<file path="src/rtl/time_set_controller_pkg.sv">
// Shared types for the time-setting controller: FSM states, blink-field codes, width helper.
// Pure declarations; no logic, no latency.
package clock_pkg;

    typedef enum logic [1:0] {
        IDLE   = 2'd0,
        EDIT_H = 2'd1,
        EDIT_M = 2'd2,
        COMMIT = 2'd3
    } state_t;

    localparam logic [1:0] FIELD_NONE    = 2'd0;
    localparam logic [1:0] FIELD_HOURS   = 2'd1;
    localparam logic [1:0] FIELD_MINUTES = 2'd2;

    function automatic int cnt_w(input int max);
        return $clog2(max) + 1;
    endfunction

endpackage

</file>
<file path="src/rtl/time_set_controller_if.sv">
// Button/time-value bundle between the user front panel and the time-set controller.
// Plain level signals; no handshake, no backpressure.
interface time_set_controller_if #(
    parameter int HOURS_MAX   = 24,
    parameter int MINUTES_MAX = 60
);
    import clock_pkg::*;

    localparam int HW = cnt_w(HOURS_MAX);
    localparam int MW = cnt_w(MINUTES_MAX);

    logic          repeat_tick;
    logic          btn_mode;
    logic          btn_inc;
    logic          btn_dec;
    logic [HW-1:0] cur_hours;
    logic [MW-1:0] cur_minutes;
    logic          load_time;
    logic [HW-1:0] new_hours;
    logic [MW-1:0] new_minutes;
    logic [MW-1:0] new_seconds;
    logic [1:0]    edit_field;
    logic          edit_active;

    modport master (
        output repeat_tick, btn_mode, btn_inc, btn_dec, cur_hours, cur_minutes,
        input  load_time, new_hours, new_minutes, new_seconds, edit_field, edit_active
    );

    modport slave (
        input  repeat_tick, btn_mode, btn_inc, btn_dec, cur_hours, cur_minutes,
        output load_time, new_hours, new_minutes, new_seconds, edit_field, edit_active
    );

endinterface

</file>
<file path="src/rtl/time_set_controller_button.sv">
// Press-edge detector with optional auto-repeat; evt is a registered 1-cycle pulse,
// one cycle after the level first rises. No backpressure: events are never held.
module button_repeat
    import clock_pkg::*;
#(
    parameter int REPEAT_DELAY = 50,
    parameter int REPEAT_RATE  = 10,
    parameter bit REPEAT_EN    = 1'b1
) (
    input  logic clk,
    input  logic rst,
    input  logic i_repeat_tick,
    input  logic i_btn,
    output logic o_evt
);

    localparam int CMAX = (REPEAT_DELAY > REPEAT_RATE) ? REPEAT_DELAY : REPEAT_RATE;
    localparam int CW   = $clog2(CMAX + 1);

    logic          r_prev;
    logic          r_evt;
    logic          r_rep;
    logic [CW-1:0] r_cnt;

    logic          w_edge;
    logic          w_fire;
    logic          w_rep_nxt;
    logic [CW-1:0] w_cnt_nxt;

    // r_rep distinguishes the initial hold delay from the steady repeat period
    always_comb begin
        w_edge    = i_btn & ~r_prev;
        w_fire    = 1'b0;
        w_rep_nxt = r_rep;
        w_cnt_nxt = r_cnt;
        if (!i_btn) begin
            w_rep_nxt = 1'b0;
            w_cnt_nxt = '0;
        end else if (REPEAT_EN && i_repeat_tick) begin
            if (r_rep ? (r_cnt == CW'(REPEAT_RATE - 1)) : (r_cnt == CW'(REPEAT_DELAY - 1))) begin
                w_fire    = 1'b1;
                w_rep_nxt = 1'b1;
                w_cnt_nxt = '0;
            end else begin
                w_cnt_nxt = r_cnt + CW'(1);
            end
        end
    end

    always_ff @(posedge clk) begin
        if (rst) begin
            r_prev <= 1'b0;
            r_evt  <= 1'b0;
            r_rep  <= 1'b0;
            r_cnt  <= '0;
        end else begin
            r_prev <= i_btn;
            r_evt  <= w_edge | w_fire;
            r_rep  <= w_rep_nxt;
            r_cnt  <= w_cnt_nxt;
        end
    end

    assign o_evt = r_evt;

endmodule

</file>
<file path="src/rtl/time_set_controller.sv">
// Time-set FSM: snapshot, edit hours then minutes, commit with a 1-cycle load strobe.
// btn_mode rise to load_time is 2 cycles from EDIT_M; no backpressure on load_time.
module time_set_controller
    import clock_pkg::*;
#(
    parameter int HOURS_MAX    = 24,
    parameter int MINUTES_MAX  = 60,
    parameter int REPEAT_DELAY = 50,
    parameter int REPEAT_RATE  = 10,
    parameter int TIMEOUT      = 1000
) (
    input logic clk,
    input logic rst,
    time_set_controller_if.slave bus
);

    localparam int HW = cnt_w(HOURS_MAX);
    localparam int MW = cnt_w(MINUTES_MAX);
    localparam int TW = $clog2(TIMEOUT + 1);

    logic          w_mode_evt;
    logic          w_inc_evt;
    logic          w_dec_evt;
    logic          w_inc;
    logic          w_dec;
    logic          w_any_evt;
    state_t        w_state_nxt;
    logic [HW-1:0] w_sh_nxt;
    logic [MW-1:0] w_sm_nxt;
    logic [TW-1:0] w_to_nxt;

    state_t        r_state;
    logic [HW-1:0] r_sh;
    logic [MW-1:0] r_sm;
    logic [TW-1:0] r_to;
    logic          r_load;
    logic [HW-1:0] r_new_h;
    logic [MW-1:0] r_new_m;
    logic [1:0]    r_field;
    logic          r_active;

    button_repeat #(.REPEAT_DELAY(REPEAT_DELAY), .REPEAT_RATE(REPEAT_RATE), .REPEAT_EN(1'b0)) u_mode (
        .clk(clk), .rst(rst), .i_repeat_tick(bus.repeat_tick), .i_btn(bus.btn_mode), .o_evt(w_mode_evt)
    );
    button_repeat #(.REPEAT_DELAY(REPEAT_DELAY), .REPEAT_RATE(REPEAT_RATE), .REPEAT_EN(1'b1)) u_inc (
        .clk(clk), .rst(rst), .i_repeat_tick(bus.repeat_tick), .i_btn(bus.btn_inc), .o_evt(w_inc_evt)
    );
    button_repeat #(.REPEAT_DELAY(REPEAT_DELAY), .REPEAT_RATE(REPEAT_RATE), .REPEAT_EN(1'b1)) u_dec (
        .clk(clk), .rst(rst), .i_repeat_tick(bus.repeat_tick), .i_btn(bus.btn_dec), .o_evt(w_dec_evt)
    );

    // Field edit is applied before the mode advance, so both can happen in one cycle
    always_comb begin
        w_inc       = w_inc_evt & ~w_dec_evt;
        w_dec       = w_dec_evt & ~w_inc_evt;
        w_any_evt   = w_mode_evt | w_inc_evt | w_dec_evt;
        w_state_nxt = r_state;
        w_sh_nxt    = r_sh;
        w_sm_nxt    = r_sm;
        w_to_nxt    = '0;
        case (r_state)
            IDLE: begin
                if (w_mode_evt) begin
                    w_sh_nxt    = (bus.cur_hours   >= HW'(HOURS_MAX))   ? '0 : bus.cur_hours;
                    w_sm_nxt    = (bus.cur_minutes >= MW'(MINUTES_MAX)) ? '0 : bus.cur_minutes;
                    w_state_nxt = EDIT_H;
                end
            end
            EDIT_H, EDIT_M: begin
                if (r_state == EDIT_H) begin
                    if (w_inc)      w_sh_nxt = (r_sh == HW'(HOURS_MAX - 1)) ? '0 : r_sh + HW'(1);
                    else if (w_dec) w_sh_nxt = (r_sh == '0) ? HW'(HOURS_MAX - 1) : r_sh - HW'(1);
                    if (w_mode_evt) w_state_nxt = EDIT_M;
                end else begin
                    if (w_inc)      w_sm_nxt = (r_sm == MW'(MINUTES_MAX - 1)) ? '0 : r_sm + MW'(1);
                    else if (w_dec) w_sm_nxt = (r_sm == '0) ? MW'(MINUTES_MAX - 1) : r_sm - MW'(1);
                    if (w_mode_evt) w_state_nxt = COMMIT;
                end
                if (w_any_evt) begin
                    w_to_nxt = '0;
                end else if (bus.repeat_tick) begin
                    if (r_to == TW'(TIMEOUT - 1)) w_state_nxt = IDLE;
                    else                          w_to_nxt    = r_to + TW'(1);
                end else begin
                    w_to_nxt = r_to;
                end
            end
            default: w_state_nxt = IDLE;
        endcase
    end

    always_ff @(posedge clk) begin
        if (rst) begin
            r_state  <= IDLE;
            r_sh     <= '0;
            r_sm     <= '0;
            r_to     <= '0;
            r_load   <= 1'b0;
            r_new_h  <= '0;
            r_new_m  <= '0;
            r_field  <= FIELD_NONE;
            r_active <= 1'b0;
        end else begin
            r_state  <= w_state_nxt;
            r_sh     <= w_sh_nxt;
            r_sm     <= w_sm_nxt;
            r_to     <= w_to_nxt;
            r_load   <= (w_state_nxt == COMMIT);
            r_new_h  <= w_sh_nxt;
            r_new_m  <= w_sm_nxt;
            r_field  <= (w_state_nxt == EDIT_H) ? FIELD_HOURS :
                        (w_state_nxt == EDIT_M) ? FIELD_MINUTES : FIELD_NONE;
            r_active <= (w_state_nxt == EDIT_H) || (w_state_nxt == EDIT_M);
        end
    end

    assign bus.load_time   = r_load;
    assign bus.new_hours   = r_new_h;
    assign bus.new_minutes = r_new_m;
    assign bus.new_seconds = '0;
    assign bus.edit_field  = r_field;
    assign bus.edit_active = r_active;

endmodule
</file>
<file path="src/flat_wrapper.sv">
// flat-port wrapper written by rule: the top's interface ports become plain ports
module time_set_controller_flat import clock_pkg::*;
#(
    parameter int HOURS_MAX    = 24,
    parameter int MINUTES_MAX  = 60,
    parameter int REPEAT_DELAY = 50,
    parameter int REPEAT_RATE  = 10,
    parameter int TIMEOUT      = 1000
)
  (clk, rst, bus_repeat_tick, bus_btn_mode, bus_btn_inc, bus_btn_dec, bus_cur_hours, bus_cur_minutes, bus_load_time, bus_new_hours, bus_new_minutes, bus_new_seconds, bus_edit_field, bus_edit_active);
  time_set_controller_if #(.HOURS_MAX(HOURS_MAX), .MINUTES_MAX(MINUTES_MAX)) bus_i ();
  input logic clk;
  input logic rst;
  input wire logic [$bits(bus_i.repeat_tick)-1:0] bus_repeat_tick;
  input wire logic [$bits(bus_i.btn_mode)-1:0] bus_btn_mode;
  input wire logic [$bits(bus_i.btn_inc)-1:0] bus_btn_inc;
  input wire logic [$bits(bus_i.btn_dec)-1:0] bus_btn_dec;
  input wire logic [$bits(bus_i.cur_hours)-1:0] bus_cur_hours;
  input wire logic [$bits(bus_i.cur_minutes)-1:0] bus_cur_minutes;
  output wire logic [$bits(bus_i.load_time)-1:0] bus_load_time;
  output wire logic [$bits(bus_i.new_hours)-1:0] bus_new_hours;
  output wire logic [$bits(bus_i.new_minutes)-1:0] bus_new_minutes;
  output wire logic [$bits(bus_i.new_seconds)-1:0] bus_new_seconds;
  output wire logic [$bits(bus_i.edit_field)-1:0] bus_edit_field;
  output wire logic [$bits(bus_i.edit_active)-1:0] bus_edit_active;
  assign bus_i.repeat_tick = bus_repeat_tick;
  assign bus_i.btn_mode = bus_btn_mode;
  assign bus_i.btn_inc = bus_btn_inc;
  assign bus_i.btn_dec = bus_btn_dec;
  assign bus_i.cur_hours = bus_cur_hours;
  assign bus_i.cur_minutes = bus_cur_minutes;
  assign bus_load_time = bus_i.load_time;
  assign bus_new_hours = bus_i.new_hours;
  assign bus_new_minutes = bus_i.new_minutes;
  assign bus_new_seconds = bus_i.new_seconds;
  assign bus_edit_field = bus_i.edit_field;
  assign bus_edit_active = bus_i.edit_active;
  time_set_controller #(.HOURS_MAX(HOURS_MAX), .MINUTES_MAX(MINUTES_MAX), .REPEAT_DELAY(REPEAT_DELAY), .REPEAT_RATE(REPEAT_RATE), .TIMEOUT(TIMEOUT)) u_core (.clk(clk), .rst(rst), .bus(bus_i));
endmodule
</file>
<file path="config.mk">
export PLATFORM = ihp-sg13g2
export DESIGN_NAME = time_set_controller_flat
export DESIGN_NICKNAME = d
export VERILOG_FILES = /design/src/rtl/time_set_controller_pkg.sv /design/src/rtl/time_set_controller_if.sv /design/src/rtl/time_set_controller_button.sv /design/src/rtl/time_set_controller.sv /design/src/flat_wrapper.sv
export SDC_FILE = /design/constraint.sdc
export NUM_CORES = 1
export LEC_CHECK = 0
export ABC_CLOCK_PERIOD_IN_PS = 3110
export BUFFER_PORTS_ARGS = -buffer_cell sg13g2_buf_2
export CORE_MARGIN = 24
export CORE_UTILIZATION = 45
export CTS_CLUSTER_DIAMETER = 100
export DETAILED_ROUTE_END_ITERATION = 10
export PLACE_DENSITY_LB_ADDON = 0.25
export SETUP_SLACK_MARGIN = 0.1
export SLEW_MARGIN = 10
export SYNTH_ARGS = -nofsm -noshare
export SYNTH_HDL_FRONTEND = slang
export SYNTH_SLANG_ARGS = --single-unit
</file>
<file path="constraint.sdc">
create_clock -name clk -period 3.11 [get_ports clk]
set_input_delay 0.311 -clock clk [delete_from_list [all_inputs] [get_ports clk]]
set_output_delay 0.311 -clock clk [all_outputs]
set_load 0.005 [all_outputs]
</file>
After elaboration in Yosys (flattened, before gate mapping)
Cells that the tools add are included.
- $add $sub $neg: 7
- magnitude comparators: 2
- equal/unequal tests: 16
- mux-type cells: 37
- bitwise operators: 17
- reductions and logical operators: 14
- operators with widths (cell ; count):
    $mux 6 ; 9
    $mux 7 ; 7
    $add 6x1->6 const B ; 3
    $mux 2 ; 8
    $pmux 7 s2 ; 1
    $eq 6x4->1 const B ; 2
    $eq 6x6->1 const B ; 2
    $pmux 6 s2 ; 1
    $add 10x1->10 const B ; 1
    $eq 10x10->1 const B ; 1
    $mux 10 ; 1
    $mux 1 ; 9
    $not 1->1 ; 8
    $reduce_and 4->1 ; 2
    $reduce_or 2->1 ; 4
    $add 7x1->7 const B ; 1
    $eq 7x6->1 const B ; 1
    $ge 7x6->1 const B ; 1
    $logic_not 7->1 ; 1
    $sub 7x1->7 const B ; 1
    $eq 2x2->1 const B ; 3
    $eq 6x5->1 const B ; 1
    $ge 6x5->1 const B ; 1
    $logic_not 6->1 ; 1
    other kinds (13) ; 23
- register bits: 49
- bits of input ports: 19
- output and inout bits: 24
- word-level logic and storage cells: 111

Logic depth before layout (Yosys ltp)
Gate-level depths: netlist (run 1).
- depth in word-level cells: 9
- depth in mapped cells: 7
- mapped depth without buffers: 5

By module
From an unflattened synthesis (run 1), not the netlist that was laid out.
- cells, all modules: 352
- area, all modules: 5334.2 um2
- modules (own cells, without submodules) (module ; times used ; cells each ; area each (um2) ; sequential area each (um2)):
    time_set_controller ; 1 ; 257 ; 3639.6 ; 1420.7
    button_repeat (u_core.u_dec ...) ; 2 ; 45 ; 783.8 ; 440.9
    button_repeat (u_core.u_mode) ; 1 ; 5 ; 127.0 ; 98.0

Worst setup path before layout (run 1)
Ideal clock, no wire load.
- path type: input-to-reg
- start point: in bus_repeat_tick
- end point: reg u_core.r_to[8]
- library setup time: 0.121 ns
- data arrival time: 1.059 ns
- required time: 2.989 ns
- slack: 1.930 ns
- stages: 6
- path buffers: 1
- path through: buf_2 and4_1 and3_1 nand4_1 xor2_1 nor2_1
- RTL lines (what ; RTL line ; text):
    start: declaration ; flat_wrapper.sv:14 ; input wire logic [$bits(bus_i.repeat_tick)-1:0] bus_repeat_tick;
    end signal: assignment ; time_set_controller.sv:107 ; r_to <= w_to_nxt;
    end: declaration ; time_set_controller.sv:35 ; logic [TW-1:0] r_to;

Worst setup path after layout (run 1)
- start point: reg u_core.r_state[0]
- end point: reg u_core.r_sm[4]
- cells in the longest elaborated chain, start to end: 4
- elaborated cells on any way between the ends: 10
- classes of those cells: 5 x eq/ne; 1 x mux; 4 x reduce/logical
- ends and longest elaborated chain (what ; RTL line ; text):
    start: declaration ; time_set_controller.sv:32 ; state_t r_state;
    start signal: assignment ; time_set_controller.sv:104 ; r_state <= w_state_nxt;
    $eq 2x2->1 or $eq 2x1->1 (tied branches) ; time_set_controller.sv:61, time_set_controller.sv:70 ;
    $reduce_or 2->1 ; time_set_controller.sv:61 ; case (r_state)
    $ne 3x1->1 (no line), or another cell as far along ; - ;
    $reduce_and 4->1 (no line) ; - ;
    end signal: assignment ; time_set_controller.sv:106 ; r_sm <= w_sm_nxt;
    end: declaration ; time_set_controller.sv:34 ; logic [MW-1:0] r_sm;
Parallel ways exist; a longest one is shown, timed or not.
A chain may end at the register's enable or synchronous reset.

==> results of run 1 <==
-- metrics by stage --
stage          cell area [um^2]    util  total power [mW]
2_1_floorplan              5432       -            0.9853
3_3_place_gp               5730  0.5317             1.023
3_5_place_dp               5730  0.5317             1.025
4_1_cts                    5899  0.5473             1.282
5_1_grt                    5899  0.5473             1.326
6_report                   5899  0.5473             1.271
-- worst max-delay path, delay by kind of cell, from the launching register on --
| family | cells | cell delay [ns] |
|---|---|---|
| compound gates | 2 | 0.31 |
| xor+xnor | 1 | 0.13 |
| buf+inv | 1 | 0.19 |
| flops | 1 | 0.23 |
| simple gates | 1 | 0.29 |
-- area by class of cell --
class / count / area [um^2]
Multi-Input combinational cell: 234 / 2379
Fill cell: 630 / 4879
Inverter: 23 / 125.2
Clock inverter: 7 / 38.10
Sequential cell: 49 / 2400
Clock buffer: 9 / 130.6
Timing Repair Buffer: 49 / 419.1
Tie cell: 56 / 406.4
-- state kept, by name, indices dropped and copies added, names as in the netlist --
name,cells
u_core.u_inc.r_prev,1
u_core.r_sm,7
u_core.bus.load_time,1
u_core.r_state,2
u_core.u_mode.r_prev,1
u_core.u_dec.o_evt,1
u_core.u_inc.r_rep,1
u_core.u_dec.r_cnt,6
u_core.u_inc.r_cnt,6
u_core.r_to,10
u_core.u_dec.r_prev,1
u_core.bus.edit_field,2
u_core.r_sh,6
u_core.u_dec.r_rep,1
u_core.u_mode.o_evt,1
u_core.u_inc.o_evt,1
u_core.bus.edit_active,1
-- synth_stat cells (all sizes together) --
cell type / n
a22oi: 5
nand4: 9
nor4: 5
tielo: 1
nand3b: 2
o21ai: 15
nor3: 27
xnor2: 25
or4: 4
nand3: 13
nor2b: 9
or2: 3
nor2: 33
mux2: 3
nand2: 22
and3: 2
and2: 8
xor2: 9
and4: 2
a21oi: 19
or3: 1
a221oi: 9
a21o: 2
buf: 14
nand2b: 7
inv: 23
tiehi: 1
dfrbpq: 49
-- power groups by stage --
stage / Clock, mW / Combinational [mW] / Sequential [mW]
2_1_floorplan: 0 / 0.0888 / 0.897
3_3_place_gp: 0 / 0.124 / 0.898
3_5_place_dp: 0 / 0.126 / 0.899
4_1_cts: 0.269 / 0.126 / 0.886
5_1_grt: 0.295 / 0.144 / 0.887
6_report: 0.257 / 0.127 / 0.887
-- worst min-delay path by stage --
| stage | endpoint | slack, ns | cells past startpoint |
|---|---|---|---|
| final | u_core.u_mode.o_evt$_SDFF_PP0_ | 0.24 | 1 |
| after global placement | u_core.u_mode.o_evt$_SDFF_PP0_ | 0.22 | 1 |
| after global routing | u_core.u_dec.r_cnt[2]$_SDFFE_PP0P_ | 0.22 | 3 |
| after detailed placement | u_core.u_mode.o_evt$_SDFF_PP0_ | 0.23 | 1 |
| after CTS | u_core.u_dec.r_cnt[2]$_SDFFE_PP0P_ | 0.23 | 3 |
| after floorplan | u_core.u_mode.o_evt$_SDFF_PP0_ | 0.21 | 1 |
-- cells in the final DEF, fill, tap and decap left out, drive strengths merged, types with 4 or more instances in the layout --
cell type,netlist,layout
inv,23,30
xor2,9,9
nor2,33,33
nor4,5,5
or4,4,4
nand3,13,13
buf,14,58
nand2b,7,7
a221oi,9,9
tielo,1,7
dfrbpq,49,49
and2,8,8
nor3,27,27
o21ai,15,15
nor2b,9,9
xnor2,25,25
a21oi,19,19
nand4,9,9
tiehi,1,49
nand2,22,22
a22oi,5,5
-- routing by layer --
layer	GRT usage	share of wire
Metal2	0.1347	0.56
Metal3	0.07948	0.43
Metal4	0	0.013
Metal5	0	0
-- cell families (layout without fill, tap and decap cells) --
kind of cell / count (synthesis) / after routing / share of synthesized area
DFF: 49 / 49 / 0.4763
and+or+nand+nor: 147 / 147 / 0.2599
xor gates and xnor gates: 34 / 34 / 0.09792
muxes: 3 / 3 / 0.01080
other: 2 / 56 / 0.002880
buffers and inverters: 37 / 88 / 0.04896
AOI/OAI and AO/OA: 50 / 50 / 0.1033
==> flow_summary.toml, run 1 <==
[status]
status = "complete, no violations"

[setup_path]
crit_fanout = 8
r2r-start = "u_core.r_state[0]$_SDFF_PP0_"
required_ns = 3.20
reg2regPathDepth = 5
critical-path-slowest-cell = "nor3_1"
endpoint_kind = "flip-flop"
path_cells = "xor2_1 > buf_1 > nor3_1 > a21oi_1 > a221oi_1"
crit_arrival_ns = 1.39
cp-start-kind = "flip-flop"
startpoint = "u_core.r_state[0]$_SDFF_PP0_"
max_stage_delay_ns = 0.29
rrSetupSlack_ns = 1.81
crit_end = "u_core.r_sm[4]$_SDFFE_PP0P_"
worstSetupPathType = "flip-flop to flip-flop"
r2r-end = "u_core.r_sm[4]$_SDFFE_PP0P_"

[sta]
fmax_ghz = 0.7677
report.final.slew_viol_count = 0
whs_ns = 0.2406
skew_ns = 0.005548
setup_tns_ns = 0
drv_fanout = 0
slew_headroom = 0.8573
finalHoldViolCount = 0
finalCritPeriodShare = 0.4188
rsz0062_at_grt = "no"
fin_crit_ns = 1.303
finalSetupViolCount = 0
layout_setup_ws_ns = 1.807
worstMarginPinSlew_ns = 0.3578

[route]
drtPass1Iterations = 4
drtIter0Drc = 210
drc_errors = 0
avgRoutedWirePerCell_um = 20.32
drt-metal2-wl_um = 4834
finalWirelength_um = 8676
vias = 2358
wl_metal3_um = 3731
wl_metal4_um = 110
viasPerCell = 5.522
drtAntennaViolNets = 0

[power_and_ir_drop]
powerDensity_nw_per_um2 = 215.5
vdd_drop_max_mv = 3.641
p_comb_frac = 0.100
internal-power_mw = 1.041
swShare = 0.1805
p_sw_mw = 0.2295
power.share.clock = 0.202
pwr-share-seq = 0.698
p_leak_nw = 321.1

[floorplan]
die_w_um = 153.8
die_h_um = 153.8
ioPinCount = 43
core-area_um2 = 10780
initial_core_util = 0.4677
rows = 27
num_tap_cells = 0
dieArea_um2 = 23670

[synthesis]
synth_top_area_frac = 0.4763
synth_warnings = 1
ys_seq_area_frac = 0.4763
yosys-top-cells-area = "dfrbpq_1, xnor2_1, nor3_1, nor2_1, a21oi_1"
syn_area_per_cell_um2 = 15.65
synth_cells = 322
synth-seq-cells = 49
synth_cell_type_count = 31
syn-cell-area_um2 = 5040
yosysTopAreaCell = "dfrbpq_1"

[cts]
clk_path_buf_depth = 2
cts_buffers = 9
tritoncts = "done"
clock_latency_ns = 0.24
clk_pin_slew_ns = 0.05
cts_sinks = 49
cts_setup_buffers = 0
post_cts_resized = 0
cts_hold_buf = 0
htreeDepth = 3
cts_root_buf = "buf_4"

[placed_design]
port_buffers = 35
dp.cells = 411
dpl_worst_slack_ns = 1.722
dpl.hpwl_um = 6799
place_congestion = 0.5260

[final_layout]
nNetsFinal = 441
area_growth_syn_to_layout_pct = 17.03
drive_above_1_share = 0.1054
antenna_cells = 0
fin_cells = 427

[global_routing]
overflow = 0
grt_pass1_vias = 2443
grt_max_degree = 9
grt_pass1_wl_um = 14280
antenna_found_initial = 0
track_usage = 0.05197

[hold_path]
hold_path.startpoint = "u_core.u_mode.r_prev$_SDFF_PP0_"
worstHoldPathType = "flip-flop to flip-flop"

[run]
drv_cap = 0
(Power assumes the default switching activity.)
==> run 2, diff against run 1 <==
ABC_CLOCK_PERIOD_IN_PS = 1300   (was 3110)
clock period = 1.3 ns   (was 3.11 ns; I/O delays follow)
==> run 2 against run 1 <==
- register-to-register slack worse by 1.6 ns
- total power grew 140%
- sequential cell count unchanged
- first-iteration DRC count down 30%
- largest power group unchanged
- cell count rose by 2.8%
- critical path depth grew 1
- critical path type unchanged
- worst hold slack lost 0.18 ns
- clock-buffer cell count unchanged
- highest routed layer unchanged
- clock power grew 140%
- global-route usage is 0.39 points higher
==> flow_summary.toml, run 2 (synthesis gave the netlist of run 1 again) <==
[route]
viasPerCell = 5.588
drtIter0Drc = 147
finalWirelength_um = 9397
drc_errors = 0
vias = 2453
drtAntennaViolNets = 0
avgRoutedWirePerCell_um = 21.41
drtPass1Iterations = 4

[final_layout]
mostFrequentLayoutCells = "tiehi, dfrbpq_1, buf_2, nor2_1, inv_1"
nNetsFinal = 453
regMostFlops = "u_core.r_to"
fin_util = 0.5625
final_common_cell = "tiehi"
antenna_cells = 0
drive_above_1_share = 0.1390
largest_reg_flops = 10
fill_cells = 639
largestRegisters = "u_core.r_to x10, u_core.r_sm x7"
area_growth_syn_to_layout_pct = 20.27

[global_routing]
antenna_found_initial = 0
grt_pass1_vias = 2447
overflow = 0
grt_pass1_wl_um = 15160
grt_max_degree = 9
track_usage = 0.05586

[sta]
finalHoldViolCount = 0
drv_fanout = 0
worstMarginPinSlew_ns = 0.2440
layout_setup_ws_ns = 0.1714
finalCritPeriodShare = 0.8681
setup_tns_ns = 0
fin_crit_ns = 1.129
finalSetupViolCount = 0
skew_ns = 0.007099
rsz0062_at_grt = "yes"
report.final.slew_viol_count = 0
slew_headroom = 0.9027
fmax_ghz = 0.8861

[cts]
cts_sinks = 49
htreeDepth = 3
cts_root_buf = "buf_4"
clock_latency_ns = 0.24
tritoncts = "done"
cts_buffers = 9
clk_pin_slew_ns = 0.05
clk_path_buf_depth = 2

[placed_design]
dpl_worst_slack_ns = 0.1319
dpl.hpwl_um = 7267
place_congestion = 0.5209
port_buffers = 35

[power_and_ir_drop]
p_leak_nw = 310.7
p_comb_frac = 0.108
pwr-share-seq = 0.692
vdd_drop_max_mv = 3.362
internal-power_mw = 2.509
p_sw_mw = 0.5622
swShare = 0.1830
power.share.clock = 0.200
powerDensity_nw_per_um2 = 506.7

[hold_path]
min_to = "u_core.u_mode.r_prev$_SDFF_PP0_"
hold_path_depth = 2
worstHoldPathType = "primary input to flip-flop"
hold_path.startpoint = "bus_btn_mode"

[setup_path]
crit_arrival_ns = 1.24
reg2regPathDepth = 6
crit_top_cell = "buf_1"
critical-path-slowest-cell = "dfrbpq_1"
endpoint_kind = "flip-flop"
path_buf_inv = 2
r2r-end = "u_core.r_to[7]$_SDFFE_PP0P_"
required_ns = 1.41
rrSetupSlack_ns = 0.17
cp-start-kind = "flip-flop"
r2r-start = "u_core.r_state[0]$_SDFF_PP0_"
path_depth = 6
cp_top_family = "flip-flops"
max_stage_delay_ns = 0.24
path_cells = "xor2_1 > buf_1 > buf_1 > nand3_1 > a21o_2 > nor2_1"
crit_fanout = 6
worstSetupPathType = "flip-flop to flip-flop"

[floorplan]
core-area_um2 = 10780
die_w_um = 153.8
ioPinCount = 43
initial_core_util = 0.4677
die_h_um = 153.8
dieArea_um2 = 23670
num_tap_cells = 0
rows = 27

[run]
drv_cap = 0

[status]
status = "complete, no violations"
-- run 2: changes by cell type in the layout (fill, tap and decap cells not counted), sizes merged --
cell / delta
buf: +12
-- run 2: per-layer routing --
layer   wire length [um]  GRT usage  share of wire  vias up
Metal1                 -          -              -     1318
Metal2              4993     0.1479           0.53     1069
Metal3              4000    0.08301           0.43       66
Metal4               403          0          0.043        0
Metal5                 0          0              0        -
-- run 2: what timing repair did --
| item | CTS | global route |
|---|---|---|
| setup buffers | 0 | 9 |
| hold buffers | 0 | 0 |
| endpoints found under the setup margin | 0 | 13 |
| gates resized for setup | 0 | 13 |
| hold endpoints to repair | 0 | 0 |
-- run 2: per-stage QoR --
step	cell area [um^2]	power, mW	instances	hold WS [ns]
floorplan	5432	2.357	376	0.1894
global placement	5770	2.459	414	0.2182
detailed placement	5770	2.464	414	0.2270
CTS	5939	3.085	430	0.05060
global route	6062	3.216	439	0.03671
finish	6062	3.072	439	0.05954
-- run 2: final cells by class --
class                      instances  area [um^2]  area share
clock buffer                       9        130.6     0.02155
sequential                        49         2406      0.3969
tie                               56        406.4     0.06705
clock inverter                     7        38.10    0.006286
inverter                          23        125.2     0.02065
timing repair buffer              61        531.6     0.08770
multi-input combinational        234         2424      0.3999
-- run 2: power groups by stage --
stage                     Clock (mW)  Combinational, mW  Sequential [mW]
after floorplan                    0              0.212             2.14
after global placement             0              0.309             2.15
after detailed placement           0              0.312             2.15
after CTS                      0.648              0.314             2.12
after global routing           0.716              0.373             2.13
final                          0.614              0.332             2.13
-- run 2: how the worst max path moves through the flow --
stage,slack (ns),start,endpoint
2_1_floorplan,0.20,u_core.r_state[1]$_SDFF_PP0_,u_core.r_to[8]$_SDFFE_PP0P_
3_3_place_gp,0.17,u_core.r_state[1]$_SDFF_PP0_,u_core.r_sm[4]$_SDFFE_PP0P_
3_5_place_dp,0.13,u_core.r_state[1]$_SDFF_PP0_,u_core.r_sm[4]$_SDFFE_PP0P_
4_1_cts,0.11,u_core.r_state[1]$_SDFF_PP0_,u_core.r_sm[4]$_SDFFE_PP0P_
5_1_grt,0.09,u_core.r_state[1]$_SDFF_PP0_,u_core.r_sm[4]$_SDFFE_PP0P_
6_report,0.17,u_core.r_state[0]$_SDFF_PP0_,u_core.r_to[7]$_SDFFE_PP0P_
-- run 2: worst register-to-register path: cells and delay by family (launching register included) --
| kind | cells | stage delay [ns] |
|---|---|---|
| XOR/XNOR | 1 | 0.20 |
| AO/OA/AOI/OAI | 1 | 0.20 |
| buffers and inverters | 2 | 0.19 |
| flip-flops | 1 | 0.24 |
| AND/OR/NAND/NOR | 2 | 0.17 |
==> run 3, diff against run 2 <==
SYNTH_HIERARCHICAL = 1   (was unset)
==> run 3 against run 2 <==
- combinational power decreased by 3%
- non-clock buffer count increased by 2
- sequential cell count unchanged
- worst hold slack improved by 0.016 ns
- cell area increased by 4.0%
- critical path depth unchanged
- clock power increased by 2%
- clock skew about the same
- total power decreased by 0.31%
==> flow_summary.toml, run 3 <==
[status]
status = "complete, no violations"

[cts]
clk_path_buf_depth = 2
cts_sinks = 49
cts_root_buf = "buf_4"
cts_buffers = 9
cts_hold_buf = 0
clk_pin_slew_ns = 0.05
tritoncts = "done"
htreeDepth = 3
clock_latency_ns = 0.23

[sta]
whs_ns = 0.07524
finalHoldViolCount = 0
finalCritPeriodShare = 0.8732
finalSetupViolCount = 0
fin_crit_ns = 1.135
skew_ns = 0.006821
setup_tns_ns = 0
fmax_ghz = 0.8809
report.final.slew_viol_count = 0
drv_fanout = 0
rsz0062_at_grt = "yes"
slew_headroom = 0.8914
worstMarginPinSlew_ns = 0.2724

[synthesis]
synth-compound-area-share = 0.1299
synth_most_common_cell = "dfrbpq_1"
synth_comb_area_leader = "simple AND/OR/NAND/NOR gates"
syn-cell-area_um2 = 5334
ys_dominant_reg_cell = "dfrbpq_1"
synth_common_cells = "dfrbpq_1, nor2_1, o21ai_1, a21oi_1, nand2_1"
synth_cell_type_count = 35
syn_area_per_cell_um2 = 15.15
synth-seq-cells = 49
synth.area.mux_share = 0.003401
yosys.area_share.simple = 0.2867
yosys-top-cells-area = "dfrbpq_1, xnor2_1, o21ai_1, nor2_1, a21oi_1"
ys_seq_area_frac = 0.4500
synthXorXnorAreaFrac = 0.07347
synth_warnings = 7
synth_top_area_frac = 0.4500
yosysTopAreaCell = "dfrbpq_1"
synth_cells = 352

[final_layout]
final_common_cell = "tiehi"
area_growth_syn_to_layout_pct = 18.23
drive_above_1_share = 0.1530
antenna_cells = 0
mostFrequentLayoutCells = "tiehi, dfrbpq_1, buf_2, nor2_1"
largest_reg_flops = 10
fin_area_um2 = 6307
fin_cells = 464
regMostFlops = "u_core/r_to"
nNetsFinal = 478

[setup_path]
crit_arrival_ns = 1.23
r2r-end = "u_core/bus.new_minutes[5]$_SDFFE_PP0P_"
rrSetupSlack_ns = 0.16
crit_fanout = 8
critical-path-slowest-cell = "dfrbpq_1"
required_ns = 1.39
path_cells = "nor2b_2 > buf_4 > nand3_1 > o21ai_1 > o21ai_1 > a221oi_1"
cp-start-kind = "flip-flop"
crit_top_cell = "o21ai_1"
endpoint_kind = "flip-flop"
reg2regPathDepth = 6
r2r-start = "u_core/u_inc/o_evt$_SDFF_PP0_"
path_buf_inv = 1
max_stage_delay_ns = 0.23
worstSetupPathType = "flip-flop to flip-flop"
cp_top_family = "compound AO/OA/AOI/OAI gates"

[route]
wl_metal3_um = 4597
finalWirelength_um = 9802
viasPerCell = 5.713
drtIter0Drc = 184
drtPass1Iterations = 4
drt-metal2-wl_um = 4903
vias = 2651
drc_errors = 0
avgRoutedWirePerCell_um = 21.13
wl_metal4_um = 300
drtAntennaViolNets = 0

[floorplan]
ioPinCount = 43
num_tap_cells = 0
rows = 28
dieArea_um2 = 24610
die_h_um = 156.9
die_w_um = 156.9
core-area_um2 = 11480
initial_core_util = 0.4646

[power_and_ir_drop]
p_leak_nw = 340.8
vdd_drop_max_mv = 4.814
power_mw = 3.062
powerDensity_nw_per_um2 = 485.5

[global_routing]
antenna_found_initial = 0
grt_pass1_vias = 2592
track_usage = 0.05448
grt_max_degree = 9
overflow = 0
grt_pass1_wl_um = 15520

[hold_path]
hold_path_depth = 2
hold_path.startpoint = "bus_btn_mode"
min_to = "u_core/u_mode/r_prev$_SDFF_PP0_"
worstHoldPathType = "primary input to flip-flop"

[placed_design]
dpl.hpwl_um = 7686
port_buffers = 35
dp.cells = 445
place_congestion = 0.5068
post_dp_cell_area_um2 = 6055

[run]
drv_cap = 0
==> run 3: worst register-to-register path, stage delays in order, from the launching register on <==
cell and delay, ns:
dfrbpq_1 0.23, nor2b_2 0.16, buf_4 0.14, nand3_1 0.11, o21ai_1 0.13, o21ai_1 0.08
a221oi_1 0.15
==> run 3: logic make-up (layout without fill, tap and decap cells) <==
family	after synthesis	count (layout)
flip-flops	49	49
AND/OR/NAND/NOR	164	164
other	5	56
XOR/XNOR	27	27
AO/OA/AOI/OAI	68	68
multiplexers	1	1
buffers and inverters	38	99
==> run 3: repair_timing <==
item	4_1_cts	5_1_grt
pin swaps	0	2
setup endpoints to repair	3	20
setup buffers	0	3
gates resized for setup	2	11
==> run 3: worst max-delay path by stage <==
stage	startpoint	end	slack, ns	cells past startpoint
2_1_floorplan	u_core/r_state[1]$_SDFF_PP0_	u_core/r_to[9]$_SDFFE_PP0P_	0.17	6
3_3_place_gp	u_core/u_inc/o_evt$_SDFF_PP0_	u_core/bus.new_hours[2]$_SDFFE_PP0P_	0.13	6
3_5_place_dp	u_core/u_inc/o_evt$_SDFF_PP0_	u_core/bus.new_minutes[5]$_SDFFE_PP0P_	0.08	6
4_1_cts	u_core/u_inc/o_evt$_SDFF_PP0_	u_core/bus.new_minutes[5]$_SDFFE_PP0P_	0.09	6
5_1_grt	u_core/u_inc/o_evt$_SDFF_PP0_	u_core/bus.new_minutes[5]$_SDFFE_PP0P_	0.09	6
6_report	u_core/u_inc/o_evt$_SDFF_PP0_	u_core/bus.new_minutes[5]$_SDFFE_PP0P_	0.16	6
==> run 3: final cells by class <==
class	instances	area, um^2
clock buffer	9	130.6
clock inverter	7	38.10
fill	676	5175
inverter	20	108.9
multi-input combinational	260	2678
sequential	49	2402
tie	56	406.4
timing repair buffer	63	542.5
==> run 3: power by group <==
| group | total (mW) | internal [mW] | switching [mW] |
|---|---|---|---|
| combinational | 0.322 | 0.136 | 0.186 |
| clock | 0.628 | 0.272 | 0.356 |
| sequential | 2.11 | 2.08 | 0.0277 |
==> run 3: per-stage QoR <==
stage | utilization | setup WS (ns)
6_report | 0.5493 | 0.1648
5_1_grt | 0.5493 | 0.09387
4_1_cts | 0.5431 | 0.08654
3_5_place_dp | 0.5273 | 0.07535
3_3_place_gp | 0.5273 | 0.1264
2_1_floorplan | - | 0.1696
==> run 3: routing by layer <==
| layer | track usage | vias to the layer above | share of wire |
|---|---|---|---|
| Metal4 | 0 | 0 | 0.031 |
| Metal5 | 0 | - | 0 |
| Metal2 | 0.1313 | 1185 | 0.50 |
| Metal3 | 0.09103 | 55 | 0.47 |
| Metal1 | - | 1411 | - |
